**config.mk**
```make
export PLATFORM = asap7
export DESIGN_NAME = decode_stage
export DESIGN_NICKNAME = d
export VERILOG_FILES = /design/src/rtl/decode_stage.sv
export SDC_FILE = /design/constraint.sdc
export NUM_CORES = 2
export LEC_CHECK = 0
export BUFFER_PORTS_ARGS = -buffer_cell BUFx2_ASAP7_75t_R
export CAP_MARGIN = 5
export CELL_PAD_IN_SITES_DETAIL_PLACEMENT = 1
export CELL_PAD_IN_SITES_GLOBAL_PLACEMENT = 2
export CORE_MARGIN = 1
export CORE_UTILIZATION = 35
export CORNER = TC
export CTS_BUF_LIST = BUFx2_ASAP7_75t_R BUFx4_ASAP7_75t_R BUFx8_ASAP7_75t_R
export CTS_CLUSTER_SIZE = 16
export DETAILED_ROUTE_END_ITERATION = 8
export PLACE_DENSITY_LB_ADDON = 0.1
export SLEW_MARGIN = 10
export SYNTH_ARGS = -nofsm -noshare
export SYNTH_HDL_FRONTEND = slang
export SYNTH_SLANG_ARGS = --single-unit
```
**constraint.sdc**
```tcl
# times in ps, capacitances in fF
create_clock -name clk -period 670 [get_ports clk]
set_input_delay 134 -clock clk [delete_from_list [all_inputs] [get_ports clk]]
set_output_delay 134 -clock clk [all_outputs]
set_load 10 [all_outputs]
```
**src/rtl/decode_stage.sv**
```systemverilog
// Decode/register-fetch stage: register file, operand bypass, hazard stall and branch/jump decode.
// Optional feature macro: BYPASS_EN enables ALU/MEM/WB operand forwarding (undefined: stall until written back).
`ifndef IR_SRC_DATA
`define IR_SRC_DATA 2'd0
`endif
`ifndef IR_SRC_NOP
`define IR_SRC_NOP 2'd1
`endif
`ifndef IR_SRC_EXCEPT
`define IR_SRC_EXCEPT 2'd2
`endif
`ifndef INST_NOP
`define INST_NOP 32'h83FF_F800
`endif
`ifndef PC_RESET_ADDR
`define PC_RESET_ADDR 32'h8000_0000
`endif

module decode_stage (
    input  logic        clk,
    input  logic        rst,
    input  logic [31:0] pc_next,
    input  logic [31:0] ir_next,
    input  logic        irq_in,
    input  logic        alu_we,
    input  logic        mem_we,
    input  logic        wb_we,
    input  logic [4:0]  alu_rc,
    input  logic [4:0]  mem_rc,
    input  logic [4:0]  wb_rc,
    input  logic [31:0] alu_data,
    input  logic [31:0] mem_data,
    input  logic [31:0] wb_data,
    input  logic        alu_ld,
    output logic        stall,
    output logic        zr,
    output logic        irq,
    output logic        ill_op,
    output logic        op_jmp,
    output logic        op_beq,
    output logic        op_bne,
    output logic [1:0]  ir_src_rf,
    output logic [31:0] br_addr,
    output logic [31:0] j_addr,
    output logic [31:0] pc_alu,
    output logic [31:0] ir_alu,
    output logic [31:0] a_alu,
    output logic [31:0] b_alu,
    output logic [31:0] d_alu
);
    localparam int unsigned XLEN   = 32;
    localparam int unsigned RADDRW = 5;
    localparam int unsigned NREGS  = 32;
    localparam logic [5:0] OP_LD  = 6'h18;
    localparam logic [5:0] OP_ST  = 6'h19;
    localparam logic [5:0] OP_JMP = 6'h1B;
    localparam logic [5:0] OP_BEQ = 6'h1D;
    localparam logic [5:0] OP_BNE = 6'h1E;
    localparam logic [5:0] OP_LDR = 6'h1F;
    localparam logic [RADDRW-1:0] R_ZERO = RADDRW'(31);

    logic [XLEN-1:0]   pc_rf, ir_rf;
    logic [XLEN-1:0]   regs [NREGS];
    logic [5:0]        op;
    logic [RADDRW-1:0] rc, ra, rb, b_addr;
    logic [XLEN-1:0]   lit, rf_a, rf_b, a_val, b_val, b_next, d_next;
    logic is_ld, is_st, is_jmp, is_beq, is_bne, is_ldr, is_alu, is_alu_lit, legal;
    logic a_used, b_used, ctl_ok;

    // A stage forwards to a port when it writes the same, non-R31, register
    function automatic logic hit(input logic we, input logic [RADDRW-1:0] src,
                                 input logic [RADDRW-1:0] addr);
        return we && (src == addr) && (addr != R_ZERO);
    endfunction

    assign op     = ir_rf[31:26];
    assign rc     = ir_rf[25:21];
    assign ra     = ir_rf[20:16];
    assign rb     = ir_rf[15:11];
    assign lit    = {{16{ir_rf[15]}}, ir_rf[15:0]};

    assign is_ld      = (op == OP_LD);
    assign is_st      = (op == OP_ST);
    assign is_jmp     = (op == OP_JMP);
    assign is_beq     = (op == OP_BEQ);
    assign is_bne     = (op == OP_BNE);
    assign is_ldr     = (op == OP_LDR);
    assign is_alu     = op[5] && (op[3:0] != 4'h7) && (op[3:0] != 4'hF);
    assign is_alu_lit = is_alu && op[4];
    assign legal      = is_ld | is_st | is_jmp | is_beq | is_bne | is_ldr | is_alu;

    assign a_used = legal && !is_ldr;
    assign b_used = is_st || (is_alu && !op[4]);
    assign b_addr = is_st ? rc : rb;

    assign rf_a = (ra == R_ZERO) ? '0 : regs[ra];
    assign rf_b = (b_addr == R_ZERO) ? '0 : regs[b_addr];

`ifdef BYPASS_EN
    always_comb begin
        if (hit(alu_we, alu_rc, ra))      a_val = alu_data;
        else if (hit(mem_we, mem_rc, ra)) a_val = mem_data;
        else if (hit(wb_we, wb_rc, ra))   a_val = wb_data;
        else                              a_val = rf_a;
    end

    always_comb begin
        if (hit(alu_we, alu_rc, b_addr))      b_val = alu_data;
        else if (hit(mem_we, mem_rc, b_addr)) b_val = mem_data;
        else if (hit(wb_we, wb_rc, b_addr))   b_val = wb_data;
        else                                  b_val = rf_b;
    end

    // Only a load in the ALU stage cannot be forwarded in time
    assign stall = alu_ld && ((a_used && hit(alu_we, alu_rc, ra)) ||
                              (b_used && hit(alu_we, alu_rc, b_addr)));
`else
    logic unused_fwd;

    assign a_val = rf_a;
    assign b_val = rf_b;
    assign unused_fwd = ^{alu_data, mem_data, alu_ld};

    // Without forwarding, wait until every in-flight producer has written back
    assign stall = (a_used && (hit(alu_we, alu_rc, ra) || hit(mem_we, mem_rc, ra) ||
                               hit(wb_we, wb_rc, ra))) ||
                   (b_used && (hit(alu_we, alu_rc, b_addr) || hit(mem_we, mem_rc, b_addr) ||
                               hit(wb_we, wb_rc, b_addr)));
`endif

    assign ill_op  = !legal && !stall;
    assign irq     = irq_in && !pc_rf[31] && !stall;
    assign ctl_ok  = !stall && !ill_op && !irq;
    assign op_jmp  = is_jmp && ctl_ok;
    assign op_beq  = is_beq && ctl_ok;
    assign op_bne  = is_bne && ctl_ok;
    assign zr      = (a_val == '0);
    assign br_addr = pc_rf + {lit[29:0], 2'b00};
    // User-mode code may not jump into the supervisor half of the address space
    assign j_addr  = {a_val[31] & pc_rf[31], a_val[30:2], 2'b00};

    always_comb begin
        ir_src_rf = `IR_SRC_DATA;
        if (irq || ill_op)
            ir_src_rf = `IR_SRC_EXCEPT;
        else if (op_jmp || (op_beq && zr) || (op_bne && !zr))
            ir_src_rf = `IR_SRC_NOP;
    end

    always_comb begin
        b_next = b_val;
        if (is_ldr)
            b_next = {lit[29:0], 2'b00};
        else if (is_alu_lit || is_ld || is_st)
            b_next = lit;
    end

    always_comb begin
        d_next = '0;
        if (is_st)
            d_next = b_val;
        else if (is_jmp || is_beq || is_bne)
            d_next = pc_rf;
    end

    // IF/RF pipeline register
    always_ff @(posedge clk) begin
        if (rst) begin
            pc_rf <= `PC_RESET_ADDR;
            ir_rf <= `INST_NOP;
        end else if (!stall) begin
            pc_rf <= pc_next;
            ir_rf <= ir_next;
        end
    end

    // Register file write port; contents survive reset
    always_ff @(posedge clk) begin
        if (wb_we && (wb_rc != R_ZERO))
            regs[wb_rc] <= wb_data;
    end

    // RF/ALU pipeline register
    always_ff @(posedge clk) begin
        if (rst) begin
            ir_alu <= `INST_NOP;
            pc_alu <= '0;
            a_alu  <= '0;
            b_alu  <= '0;
            d_alu  <= '0;
        end else begin
            if (stall || ill_op) begin
                ir_alu <= `INST_NOP;
            end else begin
                ir_alu <= ir_rf;
                pc_alu <= pc_rf;
            end
            a_alu <= is_ldr ? pc_rf : a_val;
            b_alu <= b_next;
            d_alu <= d_next;
        end
    end
endmodule

```
Yosys cells after proc, flatten, opt, wreduce, memory -nomap -nowiden
Memory sizes are Yosys's and may differ from the RTL's. A register that Yosys moved wholly into a read port is not among the register bits.
Index checks and enable logic that the tools add are counted.
- bits in writable memories: 1024
- input bits: 182
- flip-flop bits (word level): 224
- logic and storage cells: 105
- memories: 1
- latch bits: 0
- bits in read-only memories: 0
- output and inout port bits: 233
- memories (name ; words ; width ; rd ports ; clocked after memory_dff ; write ports ; RTL line ; RTL):
    regs ; 32 ; 32 ; 2 ; 1 ; 1 ; 63 ; logic [XLEN-1:0] regs [NREGS];
- equality and inequality tests: 19
- shifts and indexed selects: 0
- bitwise logic cells: 7
- divide/modulo/power cells: 0
- add/sub/neg operators: 1
- $mul: 0
- reductions and logical operators: 55
- mux-type cells: 14
- $lt $le $gt $ge: 0
- operators by type and width (cell ; count):
    32-bit 2-to-1 mux ; 7
    6-bit by 5-bit equality test with 1-bit output, second input constant ; 6
    32-bit adder ; 1
    32-bit zero test ; 1
    5-bit equality test ; 6
    1-bit logical AND ; 30
    5-bit 2-to-1 mux ; 3
    5-bit inequality test, second input constant ; 3
    1-bit logical OR ; 14
    5-bit equality test, second input constant ; 2
    1-bit zero test ; 8
    1-bit bitwise OR ; 6
    4-bit by 3-bit inequality test with 1-bit output, second input constant ; 1
    4-bit inequality test, second input constant ; 1
    2-bit OR reduction ; 2
    1-bit 2-to-1 mux ; 3
    2-bit 2-to-1 mux ; 1
    1-bit AND ; 1

Depth between registers and ports, before layout
- word-level depth: 21
- gate-level depth with buffers: 16
- mapped depth without buffers: 13

Worst setup path after synthesis
Ideal clock, no wire load.
- path kind: register -> output
- start point: register with a tool-made name
- end point: output ir_src_rf[0]
- data required time: 536.0 ps
- buffers on the path: 3
- setup slack: 8.4 ps
- stages on the path, launching flop included: 13
- data arrival time: 527.6 ps
- cells stage by stage: DFFHQNx1 > BUFx3 > AND2x4 > BUFx3 > BUFx3 > AO221x1 > AO31x2 > AOI211x1 > OR4x1 > OR5x1 > OR5x1 > OA211x2 > NOR3x2
- RTL lines (element ; RTL line ; RTL):
    end, declared ; 42 ; output logic [1:0] ir_src_rf,

==> results.cfg <==
[outcome]
status = finished with violations
violations = negative setup slack

[floorplanning]
fp-row-count = 193
coreArea_mm2 = 0.00273
initial_utilization = 0.352
die_w_um = 54.4
dieArea_mm2 = 0.00296
die_h_um = 54.4
num_io_pins = 415

[final_layout]
fillCellCount = 16100
final_common_cell = AO21x1
layout_common_cells = AO21x1, DFFHQNx1, NOR2x1
multi_input_area_um2 = 527
diodes = 0
drive_gt1_frac = 0.314
register_area_um2 = 356
area_growth_pct = 9.57
fin_nets = 8178

[clock_network]
numCtsBuffers = 169
cts_root_buffer = BUFx8
htreeDepth = 4
cts_buffer_depth = 4
clk_latency_ps = 128
cts_tree = done
clk_pin_slew_ps = 16
clkSinkCount = 1221

[critical_path]
r2r_cells = 13
crit_top_cell = BUFx6f
crit_chain = BUFx6f, NOR2x1, BUFx6f, BUFx6f, AO222x2, OA221x2, AO31x2, AOI211x1, OR4x1, OR5x1, OR5x2, OA211x2, NOR3x2, BUFx6f
critPathLaunchType = flip-flop
critPathKind = reg -> out
critPathCaptureType = output pin
path_buf_inv = 4
critPathMaxStageDelay_ps = 76
crit_cells = 14
worst_path_max_delay_cell = DFFHQNx3
r2r_start = ir_rf[29]
cp_max_fo = 7
arrival_ps = 692
critical_path.top_delay_family = simple AND/OR/NAND/NOR gates
critPathRequiredTime_ps = 536

[worst_hold_path]
whs_path_depth = 2
min_from = ir_next[2]
hold_path.class = in -> reg

[sta]
clock_skew_ps = 7.70
period_share = 1.23
clock.fmax_mhz = 1210
setup_tns_ps = -1396
hold_violations = 0
rsz0062_at_grt = yes
slew_headroom = 0.178
slew_viol_final = 0
period_needed_ps = 826
setup_slack_ps = -156
worst_pin_slew_ps = 263
setup_viol = 39

[run]
cap_violations = 0

[logic_synthesis]
ys_ff_latch = 1221
synth-seq-area-share = 0.371
syn_area_um2 = 960
synth_flop_cell = DFFHQNx1
synth_warnings = 2
async_flop_share = 0
synth.distinct_cells = 49
synth.avg_cell_area_um2 = 0.124
syn_inst = 7767

[routing]
routed_via_density = 9.26
drt-total-wl_mm = 38.9
drt_iter0_markers = 2036
drc = 0
final_antenna_net_count = 0
drt-wirelength-per-cell_um = 4.48
drt-pass1-iter-count = 4
via_count = 80400

[power_and_ir_drop]
power_frac_comb = 0.321
p_total_mw = 7.93
p_seq_frac = 0.426
power_density_mw_per_mm2 = 7540
irDropWorstVdd_v = 0.00200
leakage_nw = 905
p_clk_frac = 0.252
net-switching-power_mw = 2.51
p_int_mw = 5.42
p_sw_frac = 0.316

[global_routing]
grt_util_all_layers = 0.150
grt_first_pass_wirelength_mm = 51.7
grt-ovfl-total = 0
first_global_vias = 67600
grt_start_max_net_pins = 97

[place]
gp_congestion = 0.587
io_buffers = 347
place_ws_ps = -47.6
hpwl_mm = 24.9
-- final cells by class --
| cell class | count | share of cell area |
|---|---|---|
| sequential | 1221 | 0.339 |
| multi-input combinational | 5345 | 0.501 |
| inverter | 358 | 0.0152 |
| clock inverter | 13 | 0.000776 |
| clock buffer | 272 | 0.0393 |
| tap | 581 | 0.0161 |
| tie | 2 | 0.0000832 |
| timing repair buffer | 898 | 0.0891 |
-- per-stage QoR --
step,util,instances,instance area (µm²),hold slack (ps)
after floorplan,-,7768,960,54.0
after detailed placement,0.363,8301,989,62.9
after global placement,0.363,8301,989,63.1
after global routing,0.386,8690,1050,25.1
final,0.386,8690,1050,38.6
after CTS,0.384,8659,1050,20.0
-- synth_stat cells (36+ instances only) --
cell type,instances,area [µm²]
OA211x2,503,58.7
INVx1,356,15.6
AO221x1,315,45.9
OAI21x1,58,6.77
AND3x1,261,22.8
OAI22x1,40,5.83
AO32x1,36,4.20
XNOR2x2,44,7.06
AO21x1,1565,137
OR2x2,195,17.1
BUFx2,803,58.5
NAND2x1,217,19.0
DFFHQNx1,1221,356
AND2x2,318,27.8
AOI21x1,71,8.28
NOR2x1,1039,90.9
OA21x2,148,15.1
OR3x1,324,28.3
-- metal layers --
| metal | up-vias | track usage | wire length, µm |
|---|---|---|---|
| M7 | - | 0 | 0 |
| M6 | 2 | 0 | 2 |
| M5 | 9 | 0.0233 | 816 |
| M4 | 533 | 0.0472 | 4190 |
| M3 | 5217 | 0.301 | 18200 |
| M2 | 47000 | 0.360 | 15700 |
| M1 | 27600 | - | - |
-- path summary, 6_finish.rpt --
path                   to  slack [ps]
min reg2reg    ir_alu[21]          62
max reg2reg     b_alu[21]          22
min              ir_rf[2]          39
max          ir_src_rf[0]        -156
-- cells by family after synthesis --
group / Yosys count / synth area share
AOI/OAI and AO/OA: 2837 / 0.311
xor gates and xnor gates: 76 / 0.0127
adders and majority gates: 15 / 0.00213
buffers and inverters: 1202 / 0.0816
DFF: 1221 / 0.371
other: 1 / 0.0000456
and+or+nand+nor: 2415 / 0.222
-- worst register-to-register path, delay by kind of cell (launching register included) --
family | cells | stage delay, ps
flip-flops | 1 | 58
buffers and inverters | 4 | 149
AND/OR/NAND/NOR | 5 | 237
AO/OA/AOI/OAI | 4 | 183
-- timing repair --
action,4_1_cts,5_1_grt
setup buffers,73,32
gates resized for setup,248,34
endpoints found under the setup margin,47,46
hold buffers,0,0
cloned,4,5
pin swaps,57,36
-- sequential cells by signal, summed over array words and instances, names as in the netlist, named ones only --
signal and count:
ir_rf 32, regs 992, pc_rf 32, a_alu 32
d_alu 32, pc_alu 32, b_alu 32, ir_alu 32
-- power by group through the flow --
stage / Combinational, mW / Sequential [mW] / Clock [mW]
2_1_floorplan: 2.04 / 3.37 / 0
3_3_place_gp: 2.43 / 3.44 / 0
3_5_place_dp: 2.45 / 3.44 / 0
4_1_cts: 2.53 / 3.38 / 2.01
5_1_grt: 2.64 / 3.41 / 2.10
6_report: 2.55 / 3.38 / 2.00
Note: power is estimated with default switching activity, not from simulation.
